**config.mk**
```make
export PLATFORM = ihp-sg13g2
export DESIGN_NAME = shared_bus_responder_flat
export DESIGN_NICKNAME = d
export VERILOG_FILES = /design/src/rtl/shared_bus_responder_pkg.sv /design/src/rtl/shared_bus_responder_if.sv /design/src/rtl/shared_bus_responder_latency_counter.sv /design/src/rtl/shared_bus_responder.sv /design/src/flat_wrapper.sv
export SDC_FILE = /design/constraint.sdc
export NUM_CORES = 1
export LEC_CHECK = 0
export BUFFER_PORTS_ARGS = -buffer_cell sg13g2_buf_1
export CAP_MARGIN = 40
export CORE_AREA = 18 18 349 352
export CTS_BUF_LIST = sg13g2_buf_4 sg13g2_buf_8
export CTS_CLUSTER_DIAMETER = 50
export DETAILED_ROUTE_END_ITERATION = 16
export DIE_AREA = 0 0 367 370
export SETUP_SLACK_MARGIN = 0.05
export SYNTH_ARGS = -nofsm -noshare
export SYNTH_HDL_FRONTEND = slang
export SYNTH_SLANG_ARGS = --single-unit
```
**constraint.sdc**
```tcl
create_clock -name clock -period 5.07 [get_ports clock]
set_input_delay 0 -clock clock [delete_from_list [all_inputs] [get_ports clock]]
set_output_delay 0 -clock clock [all_outputs]
set_load 0.02 [all_outputs]
```
**src/rtl/shared_bus_responder_pkg.sv**
```systemverilog
// Shared definitions for the shared-bus responder: opcodes, snoop results,
// FSM states, snoop/HITM selection and the line data pattern.
package shared_bus_pkg;

  localparam logic [7:0] OP_NOP        = 8'd0;
  localparam logic [7:0] OP_READ       = 8'd1;
  localparam logic [7:0] OP_WRITE      = 8'd2;
  localparam logic [7:0] OP_RWIM       = 8'd3;
  localparam logic [7:0] OP_INVALIDATE = 8'd4;

  typedef enum logic [1:0] {
    SNOOP_NOHIT = 2'b00,
    SNOOP_HIT   = 2'b01,
    SNOOP_HITM  = 2'b10
  } snoop_e;

  typedef enum logic [1:0] {
    ST_IDLE  = 2'd0,
    ST_SNOOP = 2'd1,
    ST_WAIT  = 2'd2,
    ST_RESP  = 2'd3
  } state_e;

  // Deterministic snoop result from the two address bits above the line offset.
  function automatic snoop_e snoop_select(input logic [1:0] sel);
    case (sel)
      2'b01:   return SNOOP_HIT;
      2'b10:   return SNOOP_HITM;
      default: return SNOOP_NOHIT;
    endcase
  endfunction

  // Operations that fetch a line and hit a modified copy are served
  // cache-to-cache: shorter latency and inverted data.
  function automatic logic hitm_path(input logic [7:0] op, input snoop_e res);
    return ((op == OP_READ) || (op == OP_RWIM)) && (res == SNOOP_HITM);
  endfunction

  function automatic logic known_op(input logic [7:0] op);
    return (op >= OP_READ) && (op <= OP_INVALIDATE);
  endfunction

  // One 32-bit word of the line pattern: line address XOR word index.
  function automatic logic [31:0] pattern_word(input logic [31:0] line_addr,
                                               input logic [31:0] idx,
                                               input logic        invert);
    logic [31:0] w;
    w = line_addr ^ idx;
    return invert ? ~w : w;
  endfunction

endpackage

```
**src/rtl/shared_bus_responder_if.sv**
```systemverilog
// L2 shared-bus port bundle. master = L2 initiator, slave = responder.
interface shared_bus_responder_if #(
  parameter int addressSize = 32,
  parameter int lineSize    = 512
);
  logic                   opValid;
  logic                   opReady;
  logic [7:0]             sharedOperationBusOut;
  logic [addressSize-1:0] sharedAddressOut;
  logic [lineSize-1:0]    sharedBusOut;
  logic [1:0]             snoopBusIn;
  logic                   snoopValid;
  logic [lineSize-1:0]    sharedBusIn;
  logic                   dataValid;
  logic                   writeAck;
  logic                   protocolError;

  modport master (
    output opValid, sharedOperationBusOut, sharedAddressOut, sharedBusOut,
    input  opReady, snoopBusIn, snoopValid, sharedBusIn, dataValid, writeAck,
           protocolError
  );

  modport slave (
    input  opValid, sharedOperationBusOut, sharedAddressOut, sharedBusOut,
    output opReady, snoopBusIn, snoopValid, sharedBusIn, dataValid, writeAck,
           protocolError
  );
endinterface

```
**src/rtl/shared_bus_responder_latency_counter.sv**
```systemverilog
// 8-bit loadable down-counter timing the gap between snoop and response.
module shared_latency_counter (
  input  logic       clock,
  input  logic       reset,
  input  logic       load,
  input  logic [7:0] load_value,
  input  logic       enable,
  output logic       zero
);
  logic [7:0] count_q;

  // Load on accept, then count down to zero and hold there.
  always_ff @(posedge clock or posedge reset) begin
    if (reset) begin
      count_q <= 8'd0;
    end else if (load) begin
      count_q <= load_value;
    end else if (enable && !zero) begin
      count_q <= count_q - 8'd1;
    end
  end

  assign zero = (count_q == 8'd0);
endmodule

```
**src/rtl/shared_bus_responder.sv**
```systemverilog
// Responder for the L2 shared-bus port: models remote caches plus memory.
// Optional statistics counters are built when SHARED_BUS_RESPONDER_STATS_EN
// is defined.
module shared_bus_responder
  import shared_bus_pkg::*;
#(
  parameter int addressSize = 32,
  parameter int lineSize    = 512,
  parameter int byteSelect  = 6,
  parameter int memLatency  = 4,
  parameter int hitmLatency = 2
) (
  input  logic                    clock,
  input  logic                    reset,
  shared_bus_responder_if.slave   bus
`ifdef SHARED_BUS_RESPONDER_STATS_EN
  ,
  output logic [31:0]             readCount,
  output logic [31:0]             writeCount,
  output logic [31:0]             rwimCount,
  output logic [31:0]             invalidateCount,
  output logic [31:0]             hitmCount
`endif
);

  // The counter holds L-1 on leaving SNOOP; zero there means L=1.
  localparam logic [7:0] MEM_LOAD  = 8'(memLatency - 1);
  localparam logic [7:0] HITM_LOAD = 8'(hitmLatency - 1);

  state_e              state_q;
  logic                op_ready_q;
  logic                snoop_valid_q;
  snoop_e              snoop_q;
  logic                data_valid_q;
  logic                write_ack_q;
  logic                perr_q;
  logic [lineSize-1:0] data_q;
  logic [7:0]          op_q;
  logic [31:0]         line_addr_q;
  logic                data_inv_q;

  logic [7:0]          op_in;
  snoop_e              snoop_in;
  logic                accept;
  logic                accept_known;
  logic [31:0]         line_addr_d;
  logic [7:0]          lat_load;
  logic                lat_zero;
  logic                lat_en;
  logic                enter_resp;
  logic [lineSize-1:0] line_data;

  assign op_in        = bus.sharedOperationBusOut;
  assign snoop_in     = snoop_select(bus.sharedAddressOut[byteSelect+1:byteSelect]);
  assign accept       = (state_q == ST_IDLE) && bus.opValid && (op_in != OP_NOP);
  assign accept_known = accept && known_op(op_in);
  assign lat_load     = hitm_path(op_in, snoop_in) ? HITM_LOAD : MEM_LOAD;
  assign lat_en       = (state_q == ST_SNOOP) || (state_q == ST_WAIT);
  assign enter_resp   = lat_zero && (((state_q == ST_SNOOP) && (op_q != OP_INVALIDATE))
                                     || (state_q == ST_WAIT));

  // Line address: operation address with the line-offset bits cleared.
  always_comb begin
    line_addr_d = '0;
    for (int b = byteSelect; b < 32; b++) begin
      if (b < addressSize) line_addr_d[b] = bus.sharedAddressOut[b];
    end
  end

  for (genvar gi = 0; gi < lineSize / 32; gi++) begin : g_word
    assign line_data[32*gi +: 32] = pattern_word(line_addr_q, 32'(gi), data_inv_q);
  end

  shared_latency_counter u_latency (
    .clock      (clock),
    .reset      (reset),
    .load       (accept_known),
    .load_value (lat_load),
    .enable     (lat_en),
    .zero       (lat_zero)
  );

  // Operation FSM with all bus outputs registered; strobes default low each cycle.
  always_ff @(posedge clock or posedge reset) begin
    if (reset) begin
      state_q       <= ST_IDLE;
      op_ready_q    <= 1'b1;
      snoop_valid_q <= 1'b0;
      snoop_q       <= SNOOP_NOHIT;
      data_valid_q  <= 1'b0;
      write_ack_q   <= 1'b0;
      perr_q        <= 1'b0;
      data_q        <= '0;
      op_q          <= OP_NOP;
      line_addr_q   <= '0;
      data_inv_q    <= 1'b0;
    end else begin
      snoop_valid_q <= 1'b0;
      snoop_q       <= SNOOP_NOHIT;
      data_valid_q  <= 1'b0;
      write_ack_q   <= 1'b0;
      data_q        <= '0;
      case (state_q)
        ST_IDLE: begin
          if (accept_known) begin
            state_q       <= ST_SNOOP;
            op_ready_q    <= 1'b0;
            snoop_valid_q <= 1'b1;
            snoop_q       <= snoop_in;
            op_q          <= op_in;
            line_addr_q   <= line_addr_d;
            data_inv_q    <= hitm_path(op_in, snoop_in);
          end else if (accept) begin
            // Unknown opcode: flag it and stay ready; no snoop is issued.
            perr_q <= 1'b1;
          end
        end
        ST_SNOOP: begin
          if (op_q == OP_INVALIDATE) begin
            state_q    <= ST_IDLE;
            op_ready_q <= 1'b1;
          end else if (lat_zero) begin
            state_q <= ST_RESP;
          end else begin
            state_q <= ST_WAIT;
          end
        end
        ST_WAIT: begin
          if (lat_zero) state_q <= ST_RESP;
        end
        ST_RESP: begin
          state_q    <= ST_IDLE;
          op_ready_q <= 1'b1;
        end
        default: begin
          state_q    <= ST_IDLE;
          op_ready_q <= 1'b1;
        end
      endcase
      if (enter_resp) begin
        if (op_q == OP_WRITE) begin
          write_ack_q <= 1'b1;
        end else begin
          data_valid_q <= 1'b1;
          data_q       <= line_data;
        end
      end
    end
  end

  assign bus.opReady       = op_ready_q;
  assign bus.snoopValid    = snoop_valid_q;
  assign bus.snoopBusIn    = snoop_q;
  assign bus.dataValid     = data_valid_q;
  assign bus.writeAck      = write_ack_q;
  assign bus.sharedBusIn   = data_q;
  assign bus.protocolError = perr_q;

`ifdef SHARED_BUS_RESPONDER_STATS_EN
  // Per-type operation counters, bumped on the accept edge.
  always_ff @(posedge clock or posedge reset) begin
    if (reset) begin
      readCount       <= 32'd0;
      writeCount      <= 32'd0;
      rwimCount       <= 32'd0;
      invalidateCount <= 32'd0;
      hitmCount       <= 32'd0;
    end else if (accept_known) begin
      case (op_in)
        OP_READ:       readCount       <= readCount + 32'd1;
        OP_WRITE:      writeCount      <= writeCount + 32'd1;
        OP_RWIM:       rwimCount       <= rwimCount + 32'd1;
        OP_INVALIDATE: invalidateCount <= invalidateCount + 32'd1;
        default: ;
      endcase
      if (snoop_in == SNOOP_HITM) hitmCount <= hitmCount + 32'd1;
    end
  end
`endif

endmodule

```
**src/flat_wrapper.sv**
```systemverilog
// flat-port wrapper written by rule: the top's interface ports become plain ports
module shared_bus_responder_flat import shared_bus_pkg::*;
#(
  parameter int addressSize = 32,
  parameter int lineSize    = 512,
  parameter int byteSelect  = 6,
  parameter int memLatency  = 4,
  parameter int hitmLatency = 2
)
  (clock, reset, bus_opValid, bus_sharedOperationBusOut, bus_sharedAddressOut, bus_sharedBusOut, bus_opReady, bus_snoopBusIn, bus_snoopValid, bus_sharedBusIn, bus_dataValid, bus_writeAck, bus_protocolError);
  shared_bus_responder_if #(.addressSize(addressSize), .lineSize(lineSize)) bus_i ();
  input  logic clock;
  input  logic reset;
  input wire logic [$bits(bus_i.opValid)-1:0] bus_opValid;
  input wire logic [$bits(bus_i.sharedOperationBusOut)-1:0] bus_sharedOperationBusOut;
  input wire logic [$bits(bus_i.sharedAddressOut)-1:0] bus_sharedAddressOut;
  input wire logic [$bits(bus_i.sharedBusOut)-1:0] bus_sharedBusOut;
  output wire logic [$bits(bus_i.opReady)-1:0] bus_opReady;
  output wire logic [$bits(bus_i.snoopBusIn)-1:0] bus_snoopBusIn;
  output wire logic [$bits(bus_i.snoopValid)-1:0] bus_snoopValid;
  output wire logic [$bits(bus_i.sharedBusIn)-1:0] bus_sharedBusIn;
  output wire logic [$bits(bus_i.dataValid)-1:0] bus_dataValid;
  output wire logic [$bits(bus_i.writeAck)-1:0] bus_writeAck;
  output wire logic [$bits(bus_i.protocolError)-1:0] bus_protocolError;
  assign bus_i.opValid = bus_opValid;
  assign bus_i.sharedOperationBusOut = bus_sharedOperationBusOut;
  assign bus_i.sharedAddressOut = bus_sharedAddressOut;
  assign bus_i.sharedBusOut = bus_sharedBusOut;
  assign bus_opReady = bus_i.opReady;
  assign bus_snoopBusIn = bus_i.snoopBusIn;
  assign bus_snoopValid = bus_i.snoopValid;
  assign bus_sharedBusIn = bus_i.sharedBusIn;
  assign bus_dataValid = bus_i.dataValid;
  assign bus_writeAck = bus_i.writeAck;
  assign bus_protocolError = bus_i.protocolError;
  shared_bus_responder #(.addressSize(addressSize), .lineSize(lineSize), .byteSelect(byteSelect), .memLatency(memLatency), .hitmLatency(hitmLatency)) u_core (.clock(clock), .reset(reset), .bus(bus_i));
endmodule
```
**ihp-sg13g2_excerpts/config.mk**
```make
# From ihp-sg13g2/config.mk (excerpt)
# The design's config.mk overrides what is set with ?=.
export DONT_USE_CELLS += \
sg13g2_lgcp_1 \
sg13g2_sighold \
sg13g2_slgcp_1 \
sg13g2_dfrbp_2
export MIN_ROUTING_LAYER    ?= Metal2
export MAX_ROUTING_LAYER    ?= Metal5
```
**ihp-sg13g2_excerpts/tech.lef**
```lef
# From ihp-sg13g2/lef/sg13g2_tech.lef (excerpt)
LAYER Metal1
  TYPE ROUTING ;
  DIRECTION HORIZONTAL ;
  PITCH 0.42 ;
  WIDTH 0.16 ;
END Metal1
LAYER Metal2
  TYPE ROUTING ;
  DIRECTION VERTICAL ;
  PITCH 0.48 ;
  WIDTH 0.20 ;
END Metal2
LAYER Metal3
  TYPE ROUTING ;
  DIRECTION HORIZONTAL ;
  PITCH 0.42 ;
  WIDTH 0.20 ;
END Metal3
LAYER Metal4
  TYPE ROUTING ;
  DIRECTION VERTICAL ;
  PITCH 0.48 ;
  WIDTH 0.20 ;
END Metal4
LAYER Metal5
  TYPE ROUTING ;
  DIRECTION HORIZONTAL ;
  PITCH 0.42 ;
  WIDTH 0.20 ;
END Metal5
# From ihp-sg13g2/lef/sg13g2_stdcell.lef (excerpt)
SITE CoreSite
  CLASS CORE ;
  SIZE 0.48 BY 3.78 ;
END CoreSite
```
**ihp-sg13g2_excerpts/setRC.tcl**
```tcl
# From ihp-sg13g2/setRC.tcl (excerpt)
# Resistance in kohm and capacitance in pF, per um of wire. Final timing uses extracted values instead.
set_layer_rc -layer Metal2 -resistance 2.53519E-03 -capacitance 1.69121E-04
set_layer_rc -layer Metal3 -resistance 1.54329E-03 -capacitance 1.82832E-04
set_layer_rc -layer Metal4 -resistance 6.31424E-04 -capacitance 1.66454E-04
set_layer_rc -layer Metal5 -resistance 6.84051E-04 -capacitance 8.57431E-05
set_wire_rc -signal -resistance 2.07259E-03 -capacitance 1.73072E-04
set_wire_rc -clock -resistance 2.48603E-03 -capacitance 1.44812E-04
```
**ihp-sg13g2_excerpts/cells.lib**
```liberty
/* An excerpt, not the whole library; the values are those that the flow read. Cells: for some kinds
   of gate, the type with the most instances after synthesis. It also covers part of the worst setup
   path after synthesis. Delay tables are given for some arcs of that path. Of an arc's conditions,
   only those that set its delay on the path are kept. The other tables are samples, cut to their
   first index points. Everything else is left out. */
/* ihp-sg13g2/lib/sg13g2_stdcell_typ_1p20V_25C.lib */
library (sg13g2_stdcell_typ_1p20V_25C) {
  delay_model : table_lookup;
  capacitive_load_unit (1,pf);
  leakage_power_unit : "1pW";
  time_unit : "1ns";
  voltage_unit : "1V";
  input_threshold_pct_fall : 50;
  input_threshold_pct_rise : 50;
  nom_temperature : 25;
  nom_voltage : 1.2;
  output_threshold_pct_fall : 50;
  output_threshold_pct_rise : 50;
  slew_lower_threshold_pct_fall : 20;
  slew_lower_threshold_pct_rise : 20;
  slew_upper_threshold_pct_fall : 80;
  slew_upper_threshold_pct_rise : 80;
  operating_conditions (sg13g2_stdcell_typ_1p20V_25C) {
    process : 1;
    temperature : 25;
    voltage : 1.2;
  }
  lu_table_template (TIMING_DELAY_7x7ds1) {
    variable_1 : input_net_transition;
    variable_2 : total_output_net_capacitance;
  }
  power_lut_template (passive_POWER_7x1ds1) {
    variable_1 : input_transition_time;
  }
  cell (sg13g2_buf_1) {
    area : 7.2576;
    cell_leakage_power : 110.317;
    pin (X) {
      direction : "output";
      function : "A";
    }
    pin (A) {
      direction : "input";
      capacitance : 0.00226339;
      rise_capacitance : 0.00229273;
      fall_capacitance : 0.00223405;
    }
  }
  cell (sg13g2_buf_8) {
    area : 23.5872;
    pin (X) {
      direction : "output";
      function : "A";
      timing () {
        related_pin : "A";
        timing_sense : positive_unate;
        timing_type : combinational;
        cell_rise (TIMING_DELAY_7x7ds1) {
          index_1 ("0.0186, 0.0966, 0.174, 0.3294, 0.6408, 1.263, 2.5074");
          index_2 ("0.001, 0.1872, 0.312, 0.5184, 0.864, 1.44, 2.4");
          values ( \
            "0.0558704, 0.128711, 0.172578, 0.244419, 0.365035, 0.565099, 0.898737", \
            "0.0936785, 0.167695, 0.211413, 0.283443, 0.403843, 0.604508, 0.938082", \
            "0.118276, 0.194256, 0.23788, 0.309986, 0.430223, 0.630608, 0.964049", \
            "0.153844, 0.234287, 0.277558, 0.348997, 0.468887, 0.668695, 1.00243", \
            "0.202884, 0.292883, 0.335451, 0.406911, 0.526009, 0.725633, 1.05896", \
            "0.269509, 0.377137, 0.419155, 0.489546, 0.608051, 0.806617, 1.13888", \
            "0.359444, 0.487487, 0.536873, 0.606497, 0.725066, 0.923544, 1.25452" \
          );
        }
      }
    }
    pin (A) {
      direction : "input";
      capacitance : 0.00856578;
      rise_capacitance : 0.00870885;
      fall_capacitance : 0.00842272;
    }
  }
  cell (sg13g2_dfrbpq_1) {
    area : 48.9888;
    cell_leakage_power : 510.516;
    pin (Q) {
      direction : "output";
      function : "IQ";
    }
    pin (CLK) {
      direction : "input";
      capacitance : 0.00276968;
      rise_capacitance : 0.00296935;
      fall_capacitance : 0.00253673;
      internal_power () {
        rise_power (passive_POWER_7x1ds1) {
          index_1 ("0.0186, 0.0966");
          values ( \
            "0.0110468, 0.0106605" \
          );
        }
      }
    }
    pin (D) {
      direction : "input";
      capacitance : 0.00141962;
      rise_capacitance : 0.00140953;
      fall_capacitance : 0.00142972;
    }
    pin (RESET_B) {
      direction : "input";
      capacitance : 0.00508666;
      rise_capacitance : 0.00509659;
      fall_capacitance : 0.00507838;
    }
    ff (IQ,IQN) {
      clear : "RESET_B'";
      clocked_on : "CLK";
      next_state : "D";
    }
  }
  cell (sg13g2_mux2_1) {
    area : 18.144;
    cell_leakage_power : 246.339;
    pin (X) {
      direction : "output";
      function : "(!S*A0)+(S*A1)";
      timing () {
        related_pin : "S";
        timing_sense : negative_unate;
        timing_type : combinational;
        when : "(A0 * !A1)";
        cell_fall (TIMING_DELAY_7x7ds1) {
          index_1 ("0.0186, 0.0966, 0.174, 0.3294, 0.6408, 1.263, 2.5074");
          index_2 ("0.001, 0.0234, 0.039, 0.0648, 0.108, 0.18, 0.3");
          values ( \
            "0.138607, 0.204684, 0.240811, 0.299048, 0.395457, 0.555442, 0.821987", \
            "0.171992, 0.237997, 0.274246, 0.332492, 0.428918, 0.58914, 0.855724", \
            "0.193266, 0.259153, 0.295551, 0.353757, 0.450214, 0.610351, 0.876965", \
            "0.223782, 0.289763, 0.326061, 0.384371, 0.480781, 0.640974, 0.90745", \
            "0.268417, 0.334422, 0.370815, 0.429111, 0.525507, 0.685743, 0.952196", \
            "0.330238, 0.396961, 0.433315, 0.491585, 0.588106, 0.748273, 1.01484", \
            "0.412935, 0.481315, 0.517845, 0.576458, 0.672935, 0.833431, 1.0999" \
          );
        }
      }
    }
    pin (A0) {
      direction : "input";
      capacitance : 0.00278055;
      rise_capacitance : 0.00282301;
      fall_capacitance : 0.00273808;
    }
    pin (A1) {
      direction : "input";
      capacitance : 0.00288461;
      rise_capacitance : 0.0029269;
      fall_capacitance : 0.00284232;
    }
    pin (S) {
      direction : "input";
      capacitance : 0.00505031;
      rise_capacitance : 0.00509659;
      fall_capacitance : 0.00500403;
    }
  }
  cell (sg13g2_xnor2_1) {
    area : 14.5152;
    cell_leakage_power : 194.767;
    pin (Y) {
      direction : "output";
      function : "!(A^B)";
    }
    pin (A) {
      direction : "input";
      capacitance : 0.00562179;
      rise_capacitance : 0.00565498;
      fall_capacitance : 0.0055886;
    }
    pin (B) {
      direction : "input";
      capacitance : 0.00508831;
      rise_capacitance : 0.00510961;
      fall_capacitance : 0.00506701;
    }
  }
}
```
==> Word level (Yosys, flattened, before mapping) <==
Index checks and enable logic that the tools add are counted.
{ "word_totals": {"regBits": 564, "inputBits": 555, "out_inout_bits": 519, "wordCells": 105} }
{ "op_classes": {"addsub": 1, "order_cmp": 2, "eq_ne": 14, "mux": 38, "bitwise": 17, "n_reduce_logical": 21} }
{ "ops": {"columns": ["cell", "count"], "rows": [
  ["two-way mux 512 bit", 2],
  ["two-way mux 32 bit", 16],
  ["NOT 32 bit", 16],
  ["== test 8 x 2 -> 1 bit (second input constant)", 2],
  ["two-way mux 8 bit", 2],
  ["two-way mux 2 bit", 6],
  ["two-way mux 1 bit", 9],
  ["== test 2 bit (second input constant)", 4],
  ["== test 8 x 1 -> 1 bit (second input constant)", 1],
  ["== test 8 x 3 -> 1 bit (second input constant)", 1],
  ["greater-or-equal comparator 8 x 1 -> 1 bit (second input constant)", 1],
  ["<= comparator 8 x 3 -> 1 bit (second input constant)", 1],
  ["logical AND 1 bit", 8],
  ["zero test 8 bit", 1],
  ["!= test 8 x 3 -> 1 bit (second input constant)", 1],
  ["case mux 2 bit (4 select lines)", 1],
  ["nonzero test 8 bit", 1],
  ["subtractor 8 x 1 -> 8 bit (second input constant)", 1],
  ["AND reduction 3 bit", 2],
  ["== test 2 x 1 -> 1 bit (second input constant)", 2],
  ["!= test 2 x 1 -> 1 bit (second input constant)", 2],
  ["case mux 2 bit (2 select lines)", 1],
  ["AND reduction 2 bit", 2],
  ["logical OR 1 bit", 3],
  ["other kinds (7)", 7]
]} }

==> Longest topological paths before layout <==
{ "depth": {"depth_word": 6, "ltp_mapped": 8, "depth_no_buf": 5} }

==> Modules after synthesis <==
Synthesis repeated with hierarchy kept, for this count alone.
{ "unflattened": {"hier_cells": 759, "area_unflattened_um2": 9761.2} }
{ "by_module_without_submodules": {"columns": ["mod", "n_inst", "cells_each", "area_per_inst_um2", "seq_area_each_um2"], "rows": [
  ["shared_bus_responder", 1, 702, 8919.6, 3527.2],
  ["shared_latency_counter", 1, 57, 841.7, 391.9]
]} }

==> Worst setup path before layout <==
OpenSTA, ideal clock, no wires.
{ "synth_path": {"path_kind": "reg-to-reg", "startpoint": "reg u_core.state_q[0]", "endpoint": "reg u_core.line_addr_q[20]", "setup_time_ns": 0.122, "arrival_time_ns": 0.956, "required_time_ns": 4.948, "slack_ns": 3.993, "stages_incl_launch_ff": 9, "path_buffers": 3, "synth_period_minus_slack_ns": 1.077, "path_cell_list": "dfrbpq_1 > nor2_1 > and4_1 > buf_2 > nand2_2 > buf_8 > inv_8 > buf_8 > mux2_1"} }
{ "synth_via": {"elab_chain_cells": 5} }
{ "synth_rtl": {"columns": ["element", "line", "text"], "rows": [
  ["start, declared", "shared_bus_responder.sv:30", "state_e state_q;"],
  ["start signal, assigned", "shared_bus_responder.sv:86", "state_q <= ST_IDLE;"],
  ["start signal, assigned", "shared_bus_responder.sv:106", "state_q <= ST_SNOOP;"],
  ["start signal, assigned", "shared_bus_responder.sv:120", "state_q <= ST_IDLE;"],
  ["zero test 2 bit *", "shared_bus_responder.sv:55, shared_bus_responder.sv:103", null],
  ["logical AND 1 bit (2 in series)", "shared_bus_responder.sv:55", "assign accept = (state_q == ST_IDLE) && bus.opValid && (op_in != OP_NOP);"],
  ["logical AND 1 bit", "shared_bus_responder.sv:56", "assign accept_known = accept && known_op(op_in);"],
  ["AND reduction 2 bit (no line) *", null, null],
  ["end signal, assigned", "shared_bus_responder.sv:111", "line_addr_q <= line_addr_d;"],
  ["end, declared", "shared_bus_responder.sv:39", "logic [31:0] line_addr_q;"]
]} }
Every way passes the cells marked *; elsewhere a longest branch is shown, timed or not.
A chain may end at the register's enable or synchronous reset.

==> Worst setup path in the final report <==
{ "layout_path": {"startpoint": "reg u_core.op_q[0]", "endpoint": "reg u_core.data_q[8] (netlist: u_core.bus.sharedBusIn[8])"} }
{ "layout_via": {"elab_chain_cells": 5, "elab_cells_between_ends": 7, "classes_between": "eq/ne: 2; mux: 2; reduce/logical: 3"} }
{ "layout_rtl": {"columns": ["element", "line", "text"], "rows": [
  ["start, declared", "shared_bus_responder.sv:38", "logic [7:0] op_q;"],
  ["start signal, assigned", "shared_bus_responder.sv:110", "op_q <= op_in;"],
  ["!= test 8 x 3 -> 1 bit", "shared_bus_responder.sv:59", "assign enter_resp = lat_zero && (((state_q == ST_SNOOP) && (op_q != OP_INVALIDATE))"],
  ["logical AND 1 bit", "shared_bus_responder.sv:59", null],
  ["logical OR 1 bit", "shared_bus_responder.sv:60", "|| (state_q == ST_WAIT));"],
  ["logical AND 1 bit", "shared_bus_responder.sv:59", null],
  ["two-way mux 512 bit *", "shared_bus_responder.sv:140", "if (enter_resp) begin"],
  ["end signal, assigned", "shared_bus_responder.sv:145", "data_q <= line_data;"],
  ["end, declared", "shared_bus_responder.sv:37", "logic [lineSize-1:0] data_q;"]
]} }
Marks and branches as above.

==> The excerpt's cells in the synthesized netlist <==
{ "synth_cell_usage": {"columns": ["lib_cell", "count", "total_area_um2"], "rows": [
  ["buf_1", 489, 3549.0],
  ["dfrbpq_1", 80, 3919.1],
  ["mux2_1", 29, 526.2],
  ["xnor2_1", 29, 420.9],
  ["buf_8", 3, 70.8],
  ["other types (27)", 121, 1261.0],
  ["all cells", 751, 9746.9]
]} }

==> Slew, load and delay along the worst setup path after synthesis <==
OpenSTA, ideal clock, no wires.
{ "synth_launch": {"path_kind": "reg-to-reg", "launch_clock_arrival_ns": 0.0000} }
{ "synth_path_arcs": {"columns": ["lib_cell", "pins", "edges", "in_slew_ns", "fanout", "load_pF", "cell_delay_ns"], "rows": [
  ["dfrbpq_1", "CLK->Q", "rise->fall", 0.0000, 5, 0.0167, 0.1837],
  ["nor2_1", "A->Y", "fall->rise", 0.0594, 3, 0.0079, 0.0960],
  ["and4_1", "B->X", "rise->rise", 0.0889, 1, 0.0027, 0.1603],
  ["buf_2", "A->X", "rise->rise", 0.0382, 6, 0.0200, 0.0946],
  ["nand2_2", "A->Y", "rise->fall", 0.0525, 1, 0.0084, 0.0546],
  ["buf_8", "A->X", "fall->fall", 0.0536, 10, 0.0690, 0.1038],
  ["inv_8", "A->Y", "fall->rise", 0.0420, 8, 0.0444, 0.0384],
  ["buf_8", "A->X", "rise->rise", 0.0339, 10, 0.0384, 0.0780],
  ["mux2_1", "S->X", "rise->fall", 0.0331, 1, 0.0014, 0.1461]
]} }
{ "synth_capture": {"arrival_time_ns": 0.9555, "required_time_ns": 4.9483, "slack_ns": 3.9928} }

==> impl_metrics.ini <==
[cells_and_area]
fin_nets = 1506
finalInstanceArea_sq_um = 11600
num-fill-cells = 8283
synthToLayoutAreaGrowth_pct = 19.5
antenna_cells = 0
drive_gt1_share_pct = 2.85

[power]
p_sw_share_pct = 14.7
p_seq_share_pct = 64.7
pwr-share-clk_pct = 32.5
switching_power_mw = 0.192
leakage_nw = 6180
total_power_mw = 1.31
intPower_mw = 1.11
vdd_drop_max_mv = 3.17
pwr-share-comb_pct = 2.7
p_per_area_nw_per_um2 = 112

[global_route]
grt_pass1_wl_mm = 44.7
antenna_found_initial = 0
grt_max_degree = 17
grt-ovfl-total = 0
track_usage_pct = 3.07
grt_pass1_vias = 4535

[timing]
rsz0062_at_grt = false
setup_viol = 0
finClkSkew_ns = 0.0112
timing.fmax_ghz = 0.573
hold_violations = 0
post-route-period-util_pct = 34.4
tightestPinTransition_ns = 0.357
drv_fanout = 1
setup_tns_ns = 0
maxSlewViolCount = 0
slew_headroom_pct = 85.8
finalCriticalPeriod_ns = 1.74

[flow_run]
max_cap_violations = 0

[critical_path]
path_common_cell = buf_1
cp_slowest_stage_delay_ns = 0.26
arrival_ns = 1.85
startpoint = u_core.op_q[0]
crit_path_start_kind = register
path_max_fanout = 8
setup.worst_path.end_class = register
crit_chain = nor4_2 -> nand4_1 -> a21oi_2 -> buf_1 -> buf_1 -> buf_1 -> nor4_1
critPathKind = register to register
reg2reg_from = u_core.op_q[0]
cp_data_required_time_ns = 5.17
cpMaxStageDelayCell = buf_1

[synth]
synth_top_area_share_pct = 40.2
synth_cell_types = 32
synth_area_leaders = dfrbpq_1 (40%), buf_1 (36%), mux2_1 (5.4%)
synth_fp_nets = 1306
avgSynthCellArea_sq_um = 13.0
synth_common_cells = buf_1 (489), dfrbpq_1 (80), mux2_1 (29), xnor2_1 (29), nor4_1 (25)
synth-seq-cells = 80
yosys_warnings = 1
synthCells = 751
ys.flop_type = dfrbpq_1
synth_area_sq_um = 9750
yosysSeqAreaShare_pct = 40.2
synth_top_area_cell = dfrbpq_1
post-synth-top-count-cell = buf_1

[clock_network]
cts_sinks = 80
cts_tree = built
insertion_delay_ns = 0.24
numCtsBuffers = 17
holdBufCountCts = 30
htree_levels = 4
clock_path_buffers = 2
cts_setup_buffers = 0
path_clk_slew_ns = 0.03
cts_resized = 0
cts_root_buffer = buf_8

[hold_path]
hold_path_class = input port to register
hp-start = bus_sharedOperationBusOut[7]

[floorplan]
std_cell_rows = 88
tap_cells = 0
dieArea_sq_um = 136000
floorplan.io_pins = 1074
core_sq_um = 110000
initial_utilization_pct = 8.86
die_y_microns = 370
die_w_microns = 367

[place]
io_buffers = 555
hpwl_mm = 30.8
post_dp_cell_area_sq_um = 10800
gp_congestion = 0.584

[routing]
vias = 4350
detail-route-antenna-nets = 0
initialDrtViolationCount = 196
wl_per_cell_microns = 36.5
viasPerCell = 4.58
drc = 0
wl_mm = 34.7
dr.pass1.iters = 4

[run_status]
violations = fanout limit
status = finished, violations left
## power by group through the flow
stage	Clock [mW]	Sequential, mW	Combinational, mW
floorplan	0	0.855	0.00744
global placement	0	0.854	0.0202
detailed placement	0	0.854	0.0205
CTS	0.434	0.845	0.0374
global route	0.459	0.844	0.0402
finish	0.425	0.845	0.0356
## state kept, by name, summed over array words and instances, names as in the netlist
signal                    count
u_core.u_latency.count_q      8
u_core.bus.sharedBusIn       28
u_core.bus.snoopValid         1
u_core.op_q                   8
u_core.bus.snoopBusIn         2
u_core.bus.opReady            1
u_core.line_addr_q           26
u_core.bus.dataValid          1
u_core.bus.protocolError      1
u_core.bus.writeAck           1
u_core.data_inv_q             1
u_core.state_q                2
## stage by stage
step / util (%) / worst slack, ns / instances / hold WS, ns
finish: 10.6 / 3.33 / 949 / 0.0714
global route: 10.6 / 3.17 / 949 / 0.0610
CTS: 10.6 / 3.32 / 949 / 0.0447
detailed placement: 9.78 / 3.32 / 902 / 0.189
global placement: 9.78 / 3.33 / 902 / 0.179
floorplan: - / 3.47 / 751 / 0.0581
## cells by family after synthesis
logic type	count (synthesis)	share of synthesized area [%]
AOI/OAI and AO/OA	21	2.44
xor gates and xnor gates	30	4.47
buffers and inverters	518	39.3
DFF	80	40.2
muxes	29	5.40
and+or+nand+nor	73	8.21
## layout by cell type (no fill, tap or decap), types with 4 or more instances in the layout
master | synthesis | final
buf_1 | 489 | 652
nor3_1 | 5 | 5
nor2_1 | 8 | 8
inv_1 | 16 | 16
o21ai_1 | 4 | 4
dlygate4sd3_1 | 0 | 30
a221oi_1 | 6 | 6
and2_1 | 6 | 6
nor4_1 | 25 | 25
dfrbpq_1 | 80 | 80
mux2_1 | 29 | 29
a21oi_1 | 7 | 7
buf_8 | 3 | 17
xnor2_1 | 29 | 29
nand2b_1 | 6 | 6
nor4_2 | 5 | 5
## worst max-delay path, delay by kind of cell, from the launching register on
family          cells  cell delay, ns
buf+inv             3            0.72
simple gates        3            0.51
compound gates      1            0.20
flops               1            0.18
## final timing paths
kind                                              to  slack [ns]  cells after the start
max                        u_core.bus.sharedBusIn[8]        3.33                      7
min                         u_core.bus.protocolError        0.07                      5
max reg2reg                u_core.bus.sharedBusIn[8]        3.33                      7
min reg2reg                           u_core.op_q[7]        0.27                      1
max in group asynchronous     u_core.line_addr_q[19]        3.72                      7
min in group asynchronous      u_core.line_addr_q[6]        0.11                      2
## final cells by class
type | count | area [sq um] | share of cell area, %
Sequential cell | 80 | 3920 | 33.7
Multi-Input combinational cell | 153 | 2000 | 17.2
Clock buffer | 17 | 401 | 3.44
Inverter | 17 | 105 | 0.904
Timing Repair Buffer | 682 | 5220 | 44.8
## layer usage
layer | global-route usage [%] | wire [microns] | part of all wire [%]
Metal5 | 0 | 0 | 0
Metal4 | 0 | 112 | 0.32
Metal3 | 5.69 | 18100 | 52
Metal2 | 6.66 | 16400 | 47
(Power assumes the default switching activity.)
